`config.mk`:
```
export PLATFORM = ihp-sg13g2
export DESIGN_NAME = program_loader
export DESIGN_NICKNAME = d
export VERILOG_FILES = /design/src/rtl/program_loader.sv
export SDC_FILE = /design/constraint.sdc
export NUM_CORES = 1
export LEC_CHECK = 0
export ABC_AREA = 1
export BUFFER_PORTS_ARGS = -buffer_cell sg13g2_buf_2
export CORE_ASPECT_RATIO = 1.75
export CORE_MARGIN = 20
export CORE_UTILIZATION = 45
export DETAILED_ROUTE_END_ITERATION = 6
export PLACE_DENSITY_LB_ADDON = 0.08
export SETUP_SLACK_MARGIN = 0.3
export SLEW_MARGIN = 10
export SYNTH_ARGS = -nofsm -noshare
export SYNTH_HDL_FRONTEND = slang
export SYNTH_SLANG_ARGS = --single-unit
```
`constraint.sdc`:
```
create_clock -name clk -period 4.3 [get_ports clk]
set_input_delay 0 -clock clk [delete_from_list [all_inputs] [get_ports clk]]
set_output_delay 0 -clock clk [all_outputs]
set_load 0.03 [all_outputs]
```
`src/rtl/program_loader.sv`:
```
// rtl/program_loader.sv - framed byte-stream loader that writes instruction memory and gates core reset
//
// Accepts a byte stream over a valid/ready handshake, assembles little-endian
// 32-bit words and writes them sequentially into instruction memory. The core
// is held in reset until a frame with a correct checksum has been written.
//
// Frame: CNT_LO, CNT_HI, 4*N data bytes, CHK (XOR of all preceding frame bytes).
//
// Ports:
//   clk       in   system clock, rising edge
//   rst       in   synchronous active-high reset
//   in_valid  in   byte on in_data is valid
//   in_data   in   [7:0] stream byte
//   in_ready  out  loader accepts a byte this cycle
//   restart   in   one-cycle pulse, re-arms the loader from DONE or ERR
//   im_we     out  instruction-memory write enable, one pulse per word
//   im_addr   out  [31:0] byte address of the write
//   im_wdata  out  [31:0] word to write
//   core_rst  out  core reset, low only in DONE
//   done      out  frame loaded with good checksum
//   error     out  frame rejected

module program_loader #(
    parameter logic [31:0] BASE_ADDR = 32'h0000_0000,
    parameter int          MAX_WORDS = 1024
) (
    input  logic        clk,
    input  logic        rst,
    input  logic        in_valid,
    input  logic [7:0]  in_data,
    output logic        in_ready,
    input  logic        restart,
    output logic        im_we,
    output logic [31:0] im_addr,
    output logic [31:0] im_wdata,
    output logic        core_rst,
    output logic        done,
    output logic        error
);

    typedef enum logic [2:0] {
        LEN_LO,
        LEN_HI,
        DATA,
        CHECK,
        DONE,
        ERR
    } state_t;

    localparam logic [16:0] MAX_W = MAX_WORDS[16:0];

    state_t      state;
    logic [15:0] cnt;
    logic [15:0] word_cnt;
    logic [1:0]  byte_idx;
    logic [31:0] word_sr;
    logic [7:0]  chk;
    logic        xfer;
    logic [15:0] cnt_next;
    logic [31:0] word_next;

    assign in_ready  = (state == LEN_LO) || (state == LEN_HI) ||
                       (state == DATA)   || (state == CHECK);
    assign xfer      = in_valid && in_ready;
    assign cnt_next  = {in_data, cnt[7:0]};
    // Bytes shift in from the top so the first byte of a word ends up in [7:0].
    assign word_next = {in_data, word_sr[31:8]};

    always_ff @(posedge clk) begin
        if (rst) begin
            state    <= LEN_LO;
            im_we    <= 1'b0;
            im_addr  <= BASE_ADDR;
            im_wdata <= 32'd0;
            core_rst <= 1'b1;
            done     <= 1'b0;
            error    <= 1'b0;
            chk      <= 8'd0;
            byte_idx <= 2'd0;
            word_cnt <= 16'd0;
            cnt      <= 16'd0;
            word_sr  <= 32'd0;
        end else begin
            im_we <= 1'b0;

            // The address advances after the cycle in which the write is presented,
            // so a write pulse always shows the address of its own word.
            if (im_we) begin
                im_addr <= im_addr + 32'd4;
            end

            // The checksum byte itself is excluded from the running XOR.
            if (xfer && state != CHECK) begin
                chk <= chk ^ in_data;
            end

            case (state)
                LEN_LO: begin
                    if (xfer) begin
                        cnt[7:0] <= in_data;
                        state    <= LEN_HI;
                    end
                end
                LEN_HI: begin
                    if (xfer) begin
                        cnt[15:8] <= in_data;
                        if ({1'b0, cnt_next} > MAX_W) begin
                            state <= ERR;
                            error <= 1'b1;
                        end else if (cnt_next == 16'd0) begin
                            state <= CHECK;
                        end else begin
                            state <= DATA;
                        end
                    end
                end
                DATA: begin
                    if (xfer) begin
                        word_sr  <= word_next;
                        byte_idx <= byte_idx + 2'd1;
                        if (byte_idx == 2'd3) begin
                            im_we    <= 1'b1;
                            im_wdata <= word_next;
                            word_cnt <= word_cnt + 16'd1;
                            if (word_cnt == cnt - 16'd1) begin
                                state <= CHECK;
                            end
                        end
                    end
                end
                CHECK: begin
                    if (xfer) begin
                        if (in_data == chk) begin
                            state    <= DONE;
                            done     <= 1'b1;
                            core_rst <= 1'b0;
                        end else begin
                            state <= ERR;
                            error <= 1'b1;
                        end
                    end
                end
                DONE, ERR: begin
                    if (restart) begin
                        state    <= LEN_LO;
                        done     <= 1'b0;
                        error    <= 1'b0;
                        core_rst <= 1'b1;
                        chk      <= 8'd0;
                        byte_idx <= 2'd0;
                        word_cnt <= 16'd0;
                        cnt      <= 16'd0;
                        im_addr  <= BASE_ADDR;
                    end
                end
                default: begin
                    state <= LEN_LO;
                end
            endcase
        end
    end

endmodule

```
`ihp-sg13g2_excerpts/config.mk`:
```
# Some lines of ihp-sg13g2/config.mk
# A value set with ?= is a default, which the design's own settings replace.
export DONT_USE_CELLS += \
sg13g2_lgcp_1 \
sg13g2_sighold \
sg13g2_slgcp_1 \
sg13g2_dfrbp_2
export CORE_MARGIN ?= 17.5
export PLACE_DENSITY ?= 0.65
export MIN_ROUTING_LAYER    ?= Metal2
export MAX_ROUTING_LAYER    ?= Metal5
```
`ihp-sg13g2_excerpts/tech.lef`:
```
# Some lines of ihp-sg13g2/lef/sg13g2_tech.lef
LAYER Metal1
  TYPE ROUTING ;
  DIRECTION HORIZONTAL ;
  PITCH 0.42 ;
  WIDTH 0.16 ;
END Metal1
LAYER Metal2
  TYPE ROUTING ;
  DIRECTION VERTICAL ;
  PITCH 0.48 ;
  WIDTH 0.20 ;
END Metal2
LAYER Metal3
  TYPE ROUTING ;
  DIRECTION HORIZONTAL ;
  PITCH 0.42 ;
  WIDTH 0.20 ;
END Metal3
LAYER Metal4
  TYPE ROUTING ;
  DIRECTION VERTICAL ;
  PITCH 0.48 ;
  WIDTH 0.20 ;
END Metal4
LAYER Metal5
  TYPE ROUTING ;
  DIRECTION HORIZONTAL ;
  PITCH 0.42 ;
  WIDTH 0.20 ;
END Metal5
# Some lines of ihp-sg13g2/lef/sg13g2_stdcell.lef
SITE CoreSite
  CLASS CORE ;
  SIZE 0.48 BY 3.78 ;
END CoreSite
```
`ihp-sg13g2_excerpts/setRC.tcl`:
```
# Some lines of ihp-sg13g2/setRC.tcl
# kohm/um and pF/um, for estimates until the routed wires are extracted.
set_layer_rc -layer Metal2 -resistance 2.53519E-03 -capacitance 1.69121E-04
set_layer_rc -layer Metal3 -resistance 1.54329E-03 -capacitance 1.82832E-04
set_layer_rc -layer Metal4 -resistance 6.31424E-04 -capacitance 1.66454E-04
set_layer_rc -layer Metal5 -resistance 6.84051E-04 -capacitance 8.57431E-05
set_wire_rc -signal -resistance 2.07259E-03 -capacitance 1.73072E-04
set_wire_rc -clock -resistance 2.48603E-03 -capacitance 1.44812E-04
```
`ihp-sg13g2_excerpts/cells.lib`:
```
/* Excerpt of the cell library that the flow read, with its values unchanged. It holds, for a
   selection of cell families, the type with the most instances after synthesis (run 1). It also
   covers part of the worst setup path after layout (run 1). Delay tables are given for some arcs of
   that path. Everything else is left out. */
/* ihp-sg13g2/lib/sg13g2_stdcell_typ_1p20V_25C.lib */
library (sg13g2_stdcell_typ_1p20V_25C) {
  delay_model : table_lookup;
  capacitive_load_unit (1,pf);
  leakage_power_unit : "1pW";
  time_unit : "1ns";
  voltage_unit : "1V";
  nom_temperature : 25;
  nom_voltage : 1.2;
  operating_conditions (sg13g2_stdcell_typ_1p20V_25C) {
    process : 1;
    temperature : 25;
    voltage : 1.2;
  }
  lu_table_template (TIMING_DELAY_7x7ds1) {
    variable_1 : input_net_transition;
    variable_2 : total_output_net_capacitance;
  }
  cell (sg13g2_dfrbpq_1) {
    area : 48.9888;
    cell_leakage_power : 510.516;
    pin (Q) {
      direction : "output";
      function : "IQ";
    }
    pin (CLK) {
      direction : "input";
      capacitance : 0.00276968;
      rise_capacitance : 0.00296935;
      fall_capacitance : 0.00253673;
    }
    pin (D) {
      direction : "input";
      capacitance : 0.00141962;
      rise_capacitance : 0.00140953;
      fall_capacitance : 0.00142972;
    }
    pin (RESET_B) {
      direction : "input";
      capacitance : 0.00508666;
      rise_capacitance : 0.00509659;
      fall_capacitance : 0.00507838;
    }
    ff (IQ,IQN) {
      clear : "RESET_B'";
      clocked_on : "CLK";
      next_state : "D";
    }
  }
  cell (sg13g2_inv_1) {
    area : 5.4432;
    cell_leakage_power : 63.0032;
    pin (Y) {
      direction : "output";
      function : "!(A)";
    }
    pin (A) {
      direction : "input";
      capacitance : 0.00286745;
      rise_capacitance : 0.0029192;
      fall_capacitance : 0.00281571;
    }
  }
  cell (sg13g2_nand2_1) {
    area : 7.2576;
    pin (Y) {
      direction : "output";
      function : "!(A*B)";
      timing () {
        related_pin : "A";
        timing_sense : negative_unate;
        timing_type : combinational;
        cell_fall (TIMING_DELAY_7x7ds1) {
          index_1 ("0.0186, 0.0966, 0.174, 0.3294, 0.6408, 1.263, 2.5074");
          index_2 ("0.001, 0.0234, 0.039, 0.0648, 0.108, 0.18, 0.3");
          values ( \
            "0.0301493, 0.124142, 0.187883, 0.29313, 0.469409, 0.762919, 1.25192", \
            "0.0529312, 0.165599, 0.230177, 0.335584, 0.511926, 0.805905, 1.2946", \
            "0.0657727, 0.201198, 0.27019, 0.377409, 0.55381, 0.84744, 1.33675", \
            "0.083334, 0.257155, 0.338092, 0.455491, 0.636576, 0.930417, 1.41947", \
            "0.108238, 0.339725, 0.442995, 0.58445, 0.789091, 1.09727, 1.58804", \
            "0.142924, 0.458353, 0.594399, 0.778627, 1.03151, 1.38982, 1.91688", \
            "0.191579, 0.617376, 0.80621, 1.05328, 1.38733, 1.84044, 2.47157" \
          );
        }
      }
    }
    pin (A) {
      direction : "input";
      capacitance : 0.00288593;
      rise_capacitance : 0.00292764;
      fall_capacitance : 0.00284422;
    }
    pin (B) {
      direction : "input";
      capacitance : 0.00297812;
      rise_capacitance : 0.00309603;
      fall_capacitance : 0.0028602;
    }
  }
  cell (sg13g2_nor2_1) {
    area : 7.2576;
    cell_leakage_power : 82.9235;
    pin (Y) {
      direction : "output";
      function : "!(A+B)";
      timing () {
        related_pin : "B";
        timing_sense : negative_unate;
        timing_type : combinational;
        cell_rise (TIMING_DELAY_7x7ds1) {
          index_1 ("0.0186, 0.0966, 0.174, 0.3294, 0.6408, 1.263, 2.5074");
          index_2 ("0.001, 0.0234, 0.039, 0.0648, 0.108, 0.18, 0.3");
          values ( \
            "0.0354437, 0.167884, 0.257977, 0.406183, 0.654438, 1.06774, 1.75696", \
            "0.0583183, 0.203188, 0.293381, 0.442158, 0.690831, 1.10461, 1.79402", \
            "0.0706742, 0.236449, 0.327929, 0.476635, 0.725244, 1.14, 1.82824", \
            "0.0875366, 0.294866, 0.395804, 0.54924, 0.798443, 1.21217, 1.90141", \
            "0.110238, 0.382659, 0.507416, 0.682432, 0.944948, 1.36212, 2.05097", \
            "0.139966, 0.503209, 0.664244, 0.885028, 1.19355, 1.64636, 2.34522", \
            "0.178398, 0.659607, 0.878351, 1.16965, 1.5666, 2.11326, 2.89652" \
          );
        }
      }
    }
    pin (A) {
      direction : "input";
      capacitance : 0.00304068;
      rise_capacitance : 0.00301218;
      fall_capacitance : 0.00306918;
    }
    pin (B) {
      direction : "input";
      capacitance : 0.00291906;
      rise_capacitance : 0.00299277;
      fall_capacitance : 0.00284534;
    }
  }
  cell (sg13g2_o21ai_1) {
    area : 9.072;
    cell_leakage_power : 126.64;
    pin (Y) {
      direction : "output";
      function : "!((A1+A2)*B1)";
      timing () {
        related_pin : "A2";
        timing_sense : negative_unate;
        timing_type : combinational;
        cell_rise (TIMING_DELAY_7x7ds1) {
          index_1 ("0.0186, 0.0966, 0.174, 0.3294, 0.6408, 1.263, 2.5074");
          index_2 ("0.001, 0.0234, 0.039, 0.0648, 0.108, 0.18, 0.3");
          values ( \
            "0.0584838, 0.216364, 0.323736, 0.501108, 0.797254, 1.29094, 2.11355", \
            "0.0878974, 0.251992, 0.359716, 0.537206, 0.834034, 1.32767, 2.1505", \
            "0.108542, 0.286795, 0.394957, 0.572486, 0.869307, 1.3633, 2.186", \
            "0.138326, 0.351492, 0.466028, 0.646014, 0.942668, 1.43697, 2.25916", \
            "0.182284, 0.454787, 0.590403, 0.787454, 1.09313, 1.58775, 2.4096", \
            "0.246029, 0.602823, 0.773941, 1.01491, 1.36082, 1.8818, 2.7062", \
            "0.341258, 0.812032, 1.03885, 1.34698, 1.78162, 2.39048, 3.28783" \
          );
        }
      }
    }
    pin (A1) {
      direction : "input";
      capacitance : 0.00337155;
      rise_capacitance : 0.00346418;
      fall_capacitance : 0.00327892;
    }
    pin (A2) {
      direction : "input";
      capacitance : 0.0033406;
      rise_capacitance : 0.00352754;
      fall_capacitance : 0.00315366;
    }
    pin (B1) {
      direction : "input";
      capacitance : 0.00320963;
      rise_capacitance : 0.00329962;
      fall_capacitance : 0.00311964;
    }
  }
}
```
== Word-level counts from Yosys, hierarchy flattened ==
Index checks and enable logic that the tools add are counted.
Widths: inputs -> output; s select.

* Bits in registers: 145
* Latch bits: 0
* RAM bits: 0
* Bits in read-only memories: 0
* Input bits: 12
* Output and inout port bits: 69
* Logic and storage cells: 104
* Memories kept: 0

* Add/sub/neg operators: 4
* Multiply operators: 0
* Div/mod/pow operators: 0
* Magnitude comparators: 1
* Equal/unequal tests: 19
* Shift-type cells: 0
* Multiplexer cells: 41
* Bitwise gates (word level): 3
* Reductions and logical operators: 23

{| class="wikitable"
|+ Operator list
! cell !! number
|-
| $mux 32 || 3
|-
| $mux 16 || 3
|-
| $add 32x3->32 const B || 1
|-
| $mux 8 || 4
|-
| $pmux 16 s2 || 1
|-
| $pmux 8 s2 || 2
|-
| $mux 3 || 8
|-
| $add 16x1->16 const B || 1
|-
| $eq 16x16->1 || 1
|-
| $gt 16x11->1 const B || 1
|-
| $logic_not 16->1 || 1
|-
| $sub 16x1->16 const B || 1
|-
| $pmux 3 s5 || 1
|-
| $mux 1 || 13
|-
| $ne 2x2->1 const B || 6
|-
| $reduce_and 3->1 || 4
|-
| $eq 8x8->1 || 1
|-
| $ne 2x1->1 const B || 4
|-
| $reduce_and 4->1 || 2
|-
| $reduce_bool 2->1 || 4
|-
| $xor 8x8->8 || 1
|-
| $reduce_and 7->1 || 1
|-
| $eq 3x2->1 const B || 2
|-
| $eq 3x3->1 const B || 2
|-
| 17 further kinds || 23
|}

== Longest topological paths before layout ==
Gate-level depths: netlist (run 1).

* Depth in word-level cells: 9
* Mapped depth: 20
* Mapped depth without buffers: 19

== Worst setup path before layout (run 1) ==
OpenSTA, ideal clock, no wires.

* Kind: reg-to-reg
* From: reg im_we
* To: reg im_addr[30]
* Setup time: 0.118 ns
* Data arrival time: 1.669 ns
* Required time: 4.182 ns
* Setup slack: 2.513 ns
* Stages on the path, launching flop included: 20
* Buffers on the path: 0
* Clock period less this slack: 1.787 ns
* Path through: dfrbpq_1 > nand2_2 > nor2b_2 > nand2_2 > nor2b_2 > nand2_2 > nor2b_2 > nand2_2 > nor2b_2 > nand2_2 > nor2_2 > nand2_2 > inv_4 > nand3_1 > nor3_2 > nand2_2 > nor3_2 > nand3_1 > nand2_1 > nor2b_1

* Longest elaborated chain between the ends: 3

{| class="wikitable"
|+ RTL lines
! item !! line !! text
|-
| from (decl) || 33 || <nowiki>output logic im_we,</nowiki>
|-
| from (signal assigned) || 72 || <nowiki>im_we <= 1'b0;</nowiki>
|-
| from (signal assigned) || 84 || <nowiki>im_we <= 1'b0;</nowiki>
|-
| from (signal assigned) || 122 || <nowiki>im_we <= 1'b1;</nowiki>
|-
| $mux 32 * || 88 || <nowiki>if (im_we) begin</nowiki>
|-
| $mux 32 || 144 || <nowiki>if (restart) begin</nowiki>
|-
| $mux 32 * || 97 || <nowiki>case (state)</nowiki>
|-
| to (signal assigned) || 89 || <nowiki>im_addr <= im_addr + 32'd4;</nowiki>
|-
| to (decl) || 34 || <nowiki>output logic [31:0] im_addr,</nowiki>
|}

Mark *: on every way between the ends. The rest lies on a longest branch, timed or not.
A chain may end at the register's enable or synchronous reset.

== Final worst setup path (run 1) ==
* From: reg state[2]
* To: reg im_wdata[31]

* Longest elaborated chain between the ends: 6
* Elaborated cells between the ends (all ways): 9
* Classes of those cells: eq/ne (3); reduce/logical (6)

{| class="wikitable"
|+ RTL lines
! item !! line !! text
|-
| from (decl) || 52 || <nowiki>state_t state;</nowiki>
|-
| from (signal assigned) || 71 || <nowiki>state <= LEN_LO;</nowiki>
|-
| from (signal assigned) || 101 || <nowiki>state <= LEN_HI;</nowiki>
|-
| from (signal assigned) || 108 || <nowiki>state <= ERR;</nowiki>
|-
| $eq 3x1->1 or $logic_not 3->1 (tied branches) || 62 || <nowiki>assign in_ready = (state == LEN_LO) || (state == LEN_HI) ||</nowiki>
|-
| $logic_or 1x1->1 (2 in a row) || 62 ||
|-
| $logic_or 1x1->1 || 63 || <nowiki>(state == DATA) || (state == CHECK);</nowiki>
|-
| $logic_and 1x1->1 || 64 || <nowiki>assign xfer = in_valid && in_ready;</nowiki>
|-
| $reduce_and 3->1 (no source line) * || -- ||
|-
| to (signal assigned) || 123 || <nowiki>im_wdata <= word_next;</nowiki>
|-
| to (decl) || 35 || <nowiki>output logic [31:0] im_wdata,</nowiki>
|}

Marks and branches as above.

== Use of the excerpt's cells after synthesis (run 1) ==
{| class="wikitable"
|+ Cells by type
! cell !! number !! area of all instances (µm²)
|-
| dfrbpq_1 || 135 || 6,613.5
|-
| nor2_1 || 112 || 812.9
|-
| inv_1 || 98 || 533.4
|-
| o21ai_1 || 76 || 689.5
|-
| nand2_1 || 67 || 486.3
|-
| types not in the excerpt (27) || 292 || 2,888.5
|-
| all cells || 780 || 12,024.0
|}

== Slew, load and delay along the final worst setup path (run 1) ==
Extracted parasitics: loads include the wires, and delays are computed at the effective capacitance, not at the whole load.

* Kind: reg-to-reg
* Clock arrival at the launching flip-flop: 0.3650 ns

{| class="wikitable"
|+ Arcs
! cell !! pins !! transitions !! wire delay to the input (ns) !! input slew (ns) !! fanout !! output load (pF) !! cell delay (ns)
|-
| dfrbpq_1 || CLK -> Q || rise -> fall || 0.0000 || 0.0269 || 6 || 0.0255 || 0.2175
|-
| nor2_1 || B -> Y || fall -> rise || 0.0005 || 0.0840 || 2 || 0.0081 || 0.0998
|-
| nand2_1 || A -> Y || rise -> fall || 0.0001 || 0.0913 || 2 || 0.0084 || 0.0881
|-
| nor2_1 || B -> Y || fall -> rise || 0.0001 || 0.0686 || 7 || 0.0334 || 0.2477
|-
| inv_1 || A -> Y || rise -> fall || 0.0008 || 0.2848 || 7 || 0.0284 || 0.2050
|-
| nor2_1 || B -> Y || fall -> rise || 0.0005 || 0.1463 || 7 || 0.0336 || 0.2836
|-
| inv_1 || A -> Y || rise -> fall || 0.0002 || 0.2910 || 7 || 0.0318 || 0.2192
|-
| nor2_1 || B -> Y || fall -> rise || 0.0004 || 0.1588 || 2 || 0.0054 || 0.1002
|-
| inv_1 || A -> Y || rise -> fall || 0.0000 || 0.0866 || 6 || 0.0310 || 0.1298
|-
| buf_1 || A -> X || fall -> fall || 0.0006 || 0.1072 || 8 || 0.0416 || 0.1854
|-
| o21ai_1 || A2 -> Y || fall -> rise || 0.0001 || 0.1341 || 1 || 0.0073 || 0.1461
|}

* Data arrival time: 2.2909 ns
* Required time: 4.5160 ns
* Setup slack: 2.2250 ns

==> results of run 1 <==
==> layout make-up <==
| class | count | area (µm²) | share of cell area [%] |
|---|---|---|---|
| inverter | 99 | 544 | 3.52 |
| clock inverter | 7 | 38.1 | 0.247 |
| tie | 137 | 994 | 6.44 |
| timing repair buffer | 127 | 1150 | 7.47 |
| clock buffer | 49 | 1500 | 9.74 |
| sequential | 135 | 6610 | 42.8 |
| multi-input combinational | 512 | 4600 | 29.8 |
==> metal layers <==
| metal | vias to the layer above | wire (µm) |
|---|---|---|
| Metal5 | - | 0 |
| Metal4 | 0 | 665 |
| Metal3 | 99 | 9650 |
| Metal2 | 2411 | 13100 |
| Metal1 | 3105 | - |
==> power groups by stage <==
stage	Combinational [mW]	Sequential (mW)	Clock, mW
final	0.376	1.86	1.57
after global routing	0.427	1.87	1.65
after CTS	0.374	1.86	1.59
after detailed placement	0.365	1.88	0
after global placement	0.365	1.87	0
after floorplan	0.288	1.86	0
==> state kept, by name, indices dropped and copies added (netlist names) <==
register / count
done: 1
word_cnt: 16
word_sr: 24
im_addr: 30
cnt: 16
state: 3
im_wdata: 32
im_we: 1
core_rst: 1
byte_idx: 2
chk: 8
error: 1
==> Yosys cell counts, drive strengths merged, types with 3 or more instances <==
library cell	instances	area, µm²
o21ai	76	689
nand2	75	573
nor4	7	87.1
dfrbpq	135	6610
nand4	9	98.0
a221oi	3	43.5
inv	99	544
nand3	34	308
xnor2	26	377
nand2b	4	36.3
and2	3	27.2
nor2b	17	169
nor2	115	846
buf	32	252
a21oi	63	572
nor3	74	700
==> critical path, cell delays in order, from the launching register on <==
cell and delay, ns:
sg13g2_dfrbpq_1 0.22, sg13g2_nor2_1 0.10, sg13g2_nand2_1 0.09, sg13g2_nor2_1 0.25, sg13g2_inv_1 0.20, sg13g2_nor2_1 0.28
sg13g2_inv_1 0.22, sg13g2_nor2_1 0.10, sg13g2_inv_1 0.13, sg13g2_buf_1 0.19, sg13g2_o21ai_1 0.15
==> worst min path at each step <==
stage	to	cells past startpoint	start
6_report	state[1]$_SDFFE_PP0P_	5	restart
5_1_grt	state[1]$_SDFFE_PP0P_	5	restart
4_1_cts	state[1]$_SDFFE_PP0P_	5	restart
3_5_place_dp	im_addr[29]$_SDFF_PP0_	2	rst
3_3_place_gp	im_addr[29]$_SDFF_PP0_	2	rst
2_1_floorplan	word_sr[24]$_SDFFE_PP0P_	2	in_data[0]
==> through the flow <==
step                cell area [µm²]  instances
finish                        15400       1066
floorplan                     13000        915
detailed placement            13700       1000
CTS                           15400       1066
global placement              13700       1000
global route                  15400       1066
==> cell families after synthesis <==
kind of cell    after synthesis  synth area share [%]
compound gates              144                  11.0
xor+xnor                     27                  3.26
buf+inv                     131                  6.62
flops                       135                  55.0
other cells                   2                 0.121
simple gates                341                  23.9
==> repair_timing <==
item,CTS,global route
endpoints found under the setup margin,0,0
hold buffers,10,0
setup buffers,0,0
endpoints found under the hold margin,47,0
==> impl_summary.log, run 1 <==
INFO  metric cp-startpoint = state[2]$_SDFFE_PP0P_
INFO  metric synth_cell_type_count = 32
INFO  metric crit_path_end = im_wdata[31]$_SDFFE_PP0P_
INFO  metric critical_path_peak_fanout = 8
INFO  metric maxcap_violations = 0
INFO  metric remaining_antenna_violation_count_after_routing = 0
INFO  metric routed-via-count = 5615
INFO  metric synth_sequential_area_ratio = 55.0%
INFO  metric path_class = reg2reg
INFO  metric p_int = 3.06 mW
INFO  metric root_buffer = sg13g2_buf_8
INFO  metric clock_sinks = 135
INFO  metric critical_path.endpoint_type = flip-flop
INFO  metric cts_tree = done
INFO  metric worstHoldPathType = in2reg
INFO  metric critical_path_arrival = 2.29 ns
INFO  metric report.final.setup_viol = 0
INFO  metric power.switching_fraction = 19.5%
INFO  metric core_region_area = 26100 µm²
INFO  metric start_util = 46.0%
INFO  metric ys_seq_elements = 135
INFO  metric max_freq = 0.482 GHz
INFO  metric netlist_instances = 780
INFO  metric drv_fanout = 1
INFO  metric power-per-cell-area = 246 nW/µm²
INFO  metric gr-usage-metal2 = 20.7%
INFO  metric globalRoute.totalOverflow = 0
INFO  metric track_usage = 7.91%
INFO  metric regToRegStartpoint = state[2]$_SDFFE_PP0P_
INFO  metric worst_skew_pair.late_latency = 0.37 ns
INFO  metric floorplan.die_area = 41900 µm²
INFO  metric violations = max-fanout violations
INFO  metric grt_setup_unrepaired = no
INFO  metric route.detailed.drc = 0
INFO  metric grt_first_pass_wirelength = 37.6 mm
INFO  metric ys.warnings.count = 1
INFO  metric via_per_inst = 5.27
INFO  metric power.clock.fraction = 41.2%
INFO  metric cts_inserted_buffers = 49
INFO  metric drv_slew = 0
INFO  metric worst_setup_hold_path_clk_slew = 0.03 ns
INFO  metric leakagePower = 743 nW
INFO  metric totalWireLength = 23.4 mm
INFO  metric slew_headroom = 81.0%
INFO  metric numPortBuffers = 78
INFO  metric floorplan.io_pins = 81
INFO  metric cts.htree.levels = 5
INFO  metric p_switching = 0.740 mW
INFO  metric num_tap_cells = 0
INFO  metric reg2reg_depth = 10
INFO  metric drt_first_pass_iters = 4
INFO  metric report.power.total = 3.80 mW
INFO  metric drt_iter0_markers = 214
INFO  metric post-route-worst-setup-slack = 2.23 ns
INFO  metric num_antenna_cells = 0
INFO  metric cts_resized = 0
INFO  metric synth_area = 12000 µm²
INFO  metric reg2reg_to = im_wdata[31]$_SDFFE_PP0P_
INFO  metric areaGrowthSynthToFinish = 28.5%
INFO  metric globalplace.congestion = 0.517
INFO  metric first_global_vias = 5740
INFO  metric fill_cells = 1452
INFO  metric grt_util_metal3 = 11.7%
INFO  metric post-dp-hpwl = 18.4 mm
INFO  metric seq_power_share = 49.0%
INFO  metric die_h = 256 µm
INFO  metric dominantRegCellSynth = sg13g2_dfrbpq_1
INFO  metric routed_wire_length_per_instance = 22.0 µm
INFO  metric layout.core_utilization = 59.2%
INFO  metric max-clock-path-buffers = 3
INFO  metric critPathRequiredTime = 4.52 ns
INFO  metric pwr-share-comb = 9.9%
INFO  metric most_used_cells_in_the_layout_excluding_fill_and_tap_cells = 135 x sg13g2_dfrbpq_1, 135 x sg13g2_tiehi, 112 x sg13g2_nor2_1, 105 x sg13g2_inv_1, 78 x sg13g2_buf_2
INFO  metric final.setup_skew = 0.00796 ns
INFO  metric hold_ws = 0.0400 ns
INFO  metric antenna_found_initial = 0
INFO  metric synth.avg_cell_area = 15.4 µm²
INFO  metric preCtsSetupSlack = 2.24 ns
INFO  metric final.period_utilization = 48.3%
INFO  metric result_of_the_run = finished with violations
INFO  metric grt_most_used_layer = Metal2
INFO  metric finish.net_count = 1073
INFO  metric final_hold_viol_count = 0
INFO  metric metal4_usage = 0.150%
INFO  metric worstSetupStartpointType = flip-flop
INFO  metric grt_max_degree = 17
INFO  metric num_rows = 56
INFO  metric worst-slew-pin-transition = 0.476 ns
INFO  metric shortest_clock_period_the_worst_path_allows_after_layout = 2.07 ns
INFO  metric rrSetupSlack = 2.23 ns
INFO  metric fin_tns_setup = 0 ns
INFO  metric layout-drive-gt1-share = 13.9%
INFO  metric max-vdd-ir-drop = 5090 µV
INFO  metric die_w = 164 µm
No activity file was read; power rests on OpenSTA's default activity.
==> inputs of run 2 (changes only) <==
Clock period 4.3 ns to 1.7 ns, I/O delays scaled along.
==> run 2 against run 1 <==
The flow finishes with violations (max-fanout violations, negative setup slack). Clock skew rose by 0.0042 ns. Die area did not move. Routed wire length rose by 9.8%. Combinational power rose to 3.1 times the previous value. Clock-buffer cell count rose by 2. Clock power rose to 2.6 times the previous value. Fmax rose by 9.5%. Non-clock buffer count rose by 123. Via count rose by 8.7%. Design area rose by 9.9%. Critical path type unchanged. Largest cell class unchanged.
==> impl_summary.log, run 2 (same netlist as run 1, synthesis figures left out) <==
INFO  metric remaining_antenna_violation_count_after_routing = 0
INFO  metric result_of_the_run = finished with violations
INFO  metric floorplan.die_area = 41900 µm²
INFO  metric num_antenna_cells = 0
INFO  metric fill_cells = 1387
INFO  metric finish.net_count = 1196
INFO  metric most_used_cells_in_the_layout_excluding_fill_and_tap_cells = 135 x sg13g2_tiehi, 129 x sg13g2_buf_1, 127 x sg13g2_dfrbpq_1, 96 x sg13g2_buf_2, 93 x sg13g2_nor2_1
INFO  metric clock_sinks = 135
INFO  metric cts_tree = done
INFO  metric antenna_found_initial = 0
INFO  metric power-per-cell-area = 581 nW/µm²
INFO  metric worstSetupStartpointType = flip-flop
INFO  metric grt_setup_unrepaired = yes
INFO  metric first_global_vias = 6088
INFO  metric reg2reg_depth = 24
INFO  metric start_util = 46.0%
INFO  metric floorplan.io_pins = 81
INFO  metric die_h = 256 µm
INFO  metric final_hold_viol_count = 0
INFO  metric path_class = reg2reg
INFO  metric critPathRequiredTime = 1.94 ns
INFO  metric hold_start = restart
INFO  metric worst-slew-pin-transition = 0.301 ns
INFO  metric pwr-share-comb = 11.6%
INFO  metric rrSetupSlack = -0.20 ns
INFO  metric num_rows = 56
INFO  metric drt_first_pass_iters = 4
INFO  metric numPortBuffers = 78
INFO  metric grt_first_pass_wirelength = 39.2 mm
INFO  metric max-clock-path-buffers = 3
INFO  metric drv_fanout = 1
INFO  metric final.setup_skew = 0.0122 ns
INFO  metric globalplace.congestion = 0.520
INFO  metric seq_power_share = 47.6%
INFO  metric worstHoldEndpoint = byte_idx[1]$_SDFFE_PP0P_
INFO  metric report.final.setup_viol = 12
INFO  metric layout-drive-gt1-share = 22.3%
INFO  metric totalWireLength = 25.7 mm
INFO  metric hold_ws = 0.0185 ns
INFO  metric worst_skew_pair.late_latency = 0.37 ns
INFO  metric critical_path.endpoint_type = flip-flop
INFO  metric via_per_inst = 5.12
INFO  metric worstHoldPathType = in2reg
INFO  metric slew_headroom = 88.0%
INFO  metric routed-via-count = 6101
INFO  metric post-route-worst-setup-slack = -0.195 ns
INFO  metric drt_iter0_markers = 224
INFO  metric track_usage = 8.18%
INFO  metric globalRoute.totalOverflow = 0
INFO  metric power.switching_fraction = 20.1%
INFO  metric post-dp-hpwl = 18.5 mm
INFO  metric reg2reg_to = im_addr[7]$_SDFF_PP0_
INFO  metric routed_wire_length_per_instance = 21.6 µm
INFO  metric max_freq = 0.528 GHz
INFO  metric critical_path_arrival = 2.14 ns
INFO  metric whs_path_depth = 6
INFO  metric core_region_area = 26100 µm²
INFO  metric critical_path_peak_fanout = 2
INFO  metric preCtsSetupSlack = -0.0342 ns
INFO  metric largest_reg_flops = 32
INFO  metric leakagePower = 664 nW
INFO  metric drv_slew = 0
INFO  metric layout_top_registers = im_wdata: 32 flops, im_addr: 30 flops, word_sr: 24 flops
INFO  metric register_containing_the_most_flip_flops_in_the_final_layout = im_wdata
INFO  metric power.clock.fraction = 40.8%
INFO  metric most_common_library_cell_in_the_layout_ignoring_fill_and_taps = sg13g2_tiehi
INFO  metric p_switching = 1.98 mW
INFO  metric regToRegStartpoint = im_addr[2]$_SDFF_PP0_
INFO  metric route.detailed.drc = 0
INFO  metric cts_inserted_buffers = 49
INFO  metric areaGrowthSynthToFinish = 41.3%
INFO  metric worst_setup_hold_path_clk_slew = 0.03 ns
INFO  metric maxcap_violations = 0
INFO  metric die_w = 164 µm
INFO  metric final.period_utilization = 111%
INFO  metric root_buffer = sg13g2_buf_8
INFO  metric grt_max_degree = 17
INFO  metric num_tap_cells = 0
INFO  metric fin_tns_setup = -1.03 ns
INFO  metric p_int = 7.88 mW
INFO  metric cts.htree.levels = 5
INFO  metric max-vdd-ir-drop = 7840 µV
INFO  metric shortest_clock_period_the_worst_path_allows_after_layout = 1.90 ns
INFO  metric violations = max-fanout violations, negative setup slack
run 2: changes by cell type in the layout (fill, tap and decap cells not counted), sizes merged:
| cell | change |
|---|---|
| buf | +125 |
run 2: final cells by class:
class / count / area (µm²) / area share, %
Sequential cell: 135 / 6630 / 39.0
Timing Repair Buffer: 250 / 2290 / 13.5
Tie cell: 137 / 994 / 5.85
Multi-Input combinational cell: 512 / 4920 / 28.9
Clock inverter: 7 / 38.1 / 0.224
Inverter: 99 / 597 / 3.51
Clock buffer: 51 / 1520 / 8.94
run 2: repair_timing:
action                                  CTS  global route
hold buffers                             10             0
endpoints found under the hold margin    39             0
setup buffers                            56            28
pin swaps                                13            30
endpoints found under the setup margin   68            70
resized for setup                        40            78
run 2: stage by stage:
step | util, % | power [mW] | instances | instance area, µm²
finish | 65.0 | 9.86 | 1191 | 17000
global route | 65.0 | 10.2 | 1191 | 17000
CTS | 62.8 | 9.83 | 1163 | 16400
detailed placement | 54.0 | 5.78 | 1039 | 14100
global placement | 54.0 | 5.76 | 1039 | 14100
floorplan | - | 5.44 | 915 | 13000
run 2: worst max path at each step:
stage	from	endpoint	slack, ns	depth (start not counted)
final	im_addr[2]$_SDFF_PP0_	im_addr[7]$_SDFF_PP0_	-0.20	24
after global routing	im_addr[2]$_SDFF_PP0_	im_addr[7]$_SDFF_PP0_	-0.28	24
after CTS	im_we$_SDFF_PP0_	im_addr[25]$_SDFF_PP0_	-0.01	19
after detailed placement	im_we$_SDFF_PP0_	im_addr[22]$_SDFF_PP0_	-0.03	19
after global placement	im_we$_SDFF_PP0_	im_addr[30]$_SDFF_PP0_	0.03	19
after floorplan	im_we$_SDFF_PP0_	im_addr[30]$_SDFF_PP0_	-0.03	19
run 2: routing by layer:
metal   part of all wire [%]  wire length [µm]  GRT usage, %  vias to the layer above
Metal3                    39              9980          11.8                      124
Metal5                     0                 0             0                        -
Metal2                    57             14700          21.7                     2625
Metal4                   4.0              1030         0.279                        0
Metal1                     -                 -             -                     3352
run 2: power groups by stage:
| stage | combinational [mW] | sequential (mW) | clock [mW] |
|---|---|---|---|
| final | 1.15 | 4.69 | 4.02 |
| after global routing | 1.30 | 4.71 | 4.21 |
| after CTS | 1.09 | 4.69 | 4.05 |
| after detailed placement | 1.05 | 4.73 | 0 |
| after global placement | 1.04 | 4.72 | 0 |
| after floorplan | 0.732 | 4.71 | 0 |
run 2: worst max-delay path: stages (launching register included):
cell and delay (ns):
sg13g2_dfrbpq_2 0.19, sg13g2_nand2_2 0.06, sg13g2_nor2b_2 0.06, sg13g2_nand2_2 0.07, sg13g2_nor2b_2 0.07, sg13g2_nand2_2 0.07
sg13g2_buf_1 0.08, sg13g2_buf_1 0.07, sg13g2_buf_1 0.06, sg13g2_buf_1 0.07, sg13g2_buf_1 0.07, sg13g2_buf_1 0.08
sg13g2_buf_2 0.09, sg13g2_buf_8 0.08, sg13g2_buf_8 0.07, sg13g2_buf_8 0.07, sg13g2_buf_8 0.07, sg13g2_buf_1 0.06
sg13g2_buf_1 0.06, sg13g2_buf_1 0.06, sg13g2_buf_1 0.06, sg13g2_buf_2 0.08, sg13g2_inv_4 0.03, sg13g2_nor2_2 0.03
sg13g2_nor3_2 0.08
==> inputs of run 3 (changes only) <==
Settings changed: CORE_UTILIZATION 45 to 53, HOLD_SLACK_MARGIN from default to 0.1.
==> run 3 against run 2 <==
The flow still finishes with violations (max-fanout violations, negative setup slack). Final cell count unchanged. Fmax increased by 1.5%. Critical path depth unchanged. Register-to-register slack improved by 0.03 ns. Non-clock buffer count unchanged. Clock-buffer cell count unchanged.
==> impl_summary.log, run 3 (same netlist as run 1, synthesis figures left out) <==
INFO  metric path_common_cell = sg13g2_buf_1
INFO  metric worstSetupStartpointType = flip-flop
INFO  metric layout_top_registers = im_wdata: 32 flops, im_addr: 30 flops, word_sr: 24 flops
INFO  metric grt_first_pass_wirelength = 40.8 mm
INFO  metric p_int = 7.87 mW
INFO  metric cts.htree.levels = 5
INFO  metric die_h = 239 µm
INFO  metric routed_wire_length_per_instance = 22.1 µm
INFO  metric most_common_library_cell_in_the_layout_ignoring_fill_and_taps = sg13g2_tiehi
INFO  metric routedLengthmetal2 = 15.7 mm
INFO  metric path_class = reg2reg
INFO  metric route.detailed.drc = 0
INFO  metric p_switching = 1.96 mW
INFO  metric grt_util_metal3 = 12.2%
INFO  metric floorplan.die_area = 36800 µm²
INFO  metric slew_headroom = 90.3%
INFO  metric max-clock-path-buffers = 3
INFO  metric final.setup_skew = 0.0128 ns
INFO  metric report.final.setup_viol = 17
INFO  metric power.switching_fraction = 19.9%
INFO  metric num_antenna_cells = 0
INFO  metric drt_first_pass_iters = 4
INFO  metric critical_path.endpoint_type = flip-flop
INFO  metric placedCellCount = 1045
INFO  metric core_region_area = 22300 µm²
INFO  metric worst_path_dominant_cell_family = buffers and inverters
INFO  metric remaining_antenna_violation_count_after_routing = 0
INFO  metric clock_sinks = 135
INFO  metric drt_iter0_markers = 357
INFO  metric power-per-cell-area = 583 nW/µm²
INFO  metric antenna_found_initial = 0
INFO  metric die_w = 154 µm
INFO  metric result_of_the_run = finished with violations
INFO  metric leakagePower = 447 nW
INFO  metric grt_setup_unrepaired = yes
INFO  metric critical_path_peak_fanout = 2
INFO  metric worstHoldPathType = in2reg
INFO  metric gr-usage-metal2 = 27.6%
INFO  metric cts_inserted_buffers = 49
INFO  metric drv_fanout = 1
INFO  metric track_usage = 9.65%
INFO  metric cts_tree = done
INFO  metric worst_skew_pair.late_latency = 0.37 ns
INFO  metric worst-slew-pin-transition = 0.243 ns
INFO  metric max-vdd-ir-drop = 7980 µV
INFO  metric report.power.total = 9.83 mW
INFO  metric globalRoute.totalOverflow = 0
INFO  metric post-route-worst-setup-slack = -0.167 ns
INFO  metric maxcap_violations = 0
INFO  metric grt_max_degree = 17
INFO  metric totalWireLength = 26.4 mm
INFO  metric cp_slowest_cell = sg13g2_dfrbpq_2
INFO  metric fin_tns_setup = -1.41 ns
INFO  metric cp_cell_sequence = nand2_2 > nor2b_2 > nand2_2 > nor2b_2 > nand2_2 > nor2b_2 > nand2_2 > buf_2 > buf_2 > buf_2 > buf_1 > buf_1 > buf_2 > buf_1 > buf_1 > buf_1 > buf_1 > buf_1 > buf_1 > buf_1 > buf_1 > inv_2 > nor2_2 > nor3_2
INFO  metric start_util = 54.0%
INFO  metric most_used_cells_in_the_layout_excluding_fill_and_tap_cells = 135 x sg13g2_tiehi, 130 x sg13g2_buf_1, 127 x sg13g2_dfrbpq_1, 106 x sg13g2_buf_2, 93 x sg13g2_nor2_1
INFO  metric shortest_clock_period_the_worst_path_allows_after_layout = 1.87 ns
INFO  metric layout-drive-gt1-share = 22.3%
INFO  metric final_hold_viol_count = 0
INFO  metric num_tap_cells = 0
INFO  metric violations = max-fanout violations, negative setup slack
INFO  metric pwr-share-comb = 11.9%
INFO  metric root_buffer = sg13g2_buf_8
INFO  metric power.clock.fraction = 40.3%
INFO  metric final_cell_count_no_fill = 1191
INFO  metric cp_slowest_stage_delay = 0.18 ns
INFO  metric num_rows = 52
INFO  metric grt_most_used_layer = Metal2
INFO  metric largest_reg_flops = 32
INFO  metric critPathRequiredTime = 1.94 ns
INFO  metric floorplan.io_pins = 81
INFO  metric metal4_length = 1.46 mm
INFO  metric post-dp-hpwl = 19.3 mm
INFO  metric crit_buf_inv = 15
INFO  metric fill_cells = 1003
INFO  metric final.period_utilization = 110%
INFO  metric max_freq = 0.536 GHz
INFO  metric globalplace.congestion = 0.524
INFO  metric first_global_vias = 6172
INFO  metric routed-via-count = 6348
INFO  metric via_per_inst = 5.33
INFO  metric seq_power_share = 47.8%
INFO  metric preCtsSetupSlack = -0.0931 ns
INFO  metric metal4_usage = 0.689%
INFO  metric wl_metal3 = 9.25 mm
INFO  metric worst_setup_hold_path_clk_slew = 0.02 ns
INFO  metric critical_path_arrival = 2.10 ns
INFO  metric register_containing_the_most_flip_flops_in_the_final_layout = im_wdata
INFO  metric drv_slew = 0
INFO  metric numPortBuffers = 78
INFO  metric hold_ws = 0.125 ns
INFO  metric areaGrowthSynthToFinish = 40.1%
INFO  metric finish.net_count = 1196
[run 3: changes by cell type in the layout (fill, tap and decap cells not counted), sizes merged]
cell / previous run / this run
buf: 291 / 289
dlygate4sd3: 10 / 12
[run 3: final cells by class]
cell class,instances,area (µm²),share of cell area [%]
Sequential cell,135,6630,39.3
Inverter,99,581,3.45
Timing Repair Buffer,250,2160,12.8
Multi-Input combinational cell,512,4930,29.2
Clock buffer,51,1520,9.01
Tie cell,137,994,5.90
Clock inverter,7,38.1,0.226
[run 3: through the flow]
step	cell area, µm²	utilization [%]
after floorplan	13000	-
after global placement	14100	63.5
after detailed placement	14100	63.5
after CTS	16400	73.8
after global routing	16900	75.7
final	16900	75.7
[run 3: final timing paths]
| kind | from | to | slack, ns | depth (start not counted) |
|---|---|---|---|---|
| worst max-delay path | im_we$_SDFF_PP0_ | im_addr[9]$_SDFF_PP0_ | -0.17 | 24 |
| worst min register to register | error$_SDFFE_PP0P_ | error$_SDFFE_PP0P_ | 0.29 | 2 |
| worst min-delay path | in_valid | cnt[9]$_SDFFE_PP0P_ | 0.13 | 6 |
| worst max register to register | im_we$_SDFF_PP0_ | im_addr[9]$_SDFF_PP0_ | -0.17 | 24 |
[run 3: layer usage]
metal   vias to the layer above  part of all wire (%)
Metal1                     3355                     -
Metal2                     2783                    59
Metal3                      210                    35
Metal4                        0                   5.5
Metal5                        -                     0
[run 3: timing repair]
action / CTS / global route
pin swaps: 10 / 22
setup endpoints to repair: 58 / 89
hold buffers: 12 / 0
setup buffers: 59 / 17
hold endpoints to repair: 55 / 0
resized for setup: 27 / 75
[run 3: tightest hold or removal path: cells and delay by family]
family,cells,cell delay (ns)
buffers and inverters,2,0.09
AOI/OAI and AO/OA,2,0.14
and+or+nand+nor,2,0.21
[run 3: power by group through the flow]
stage | combinational (mW) | clock (mW) | sequential, mW
after global placement | 1.03 | 0 | 4.72
after global routing | 1.30 | 4.16 | 4.71
final | 1.17 | 3.96 | 4.70
after CTS | 1.12 | 3.99 | 4.69
after floorplan | 0.732 | 0 | 4.71
after detailed placement | 1.06 | 0 | 4.73
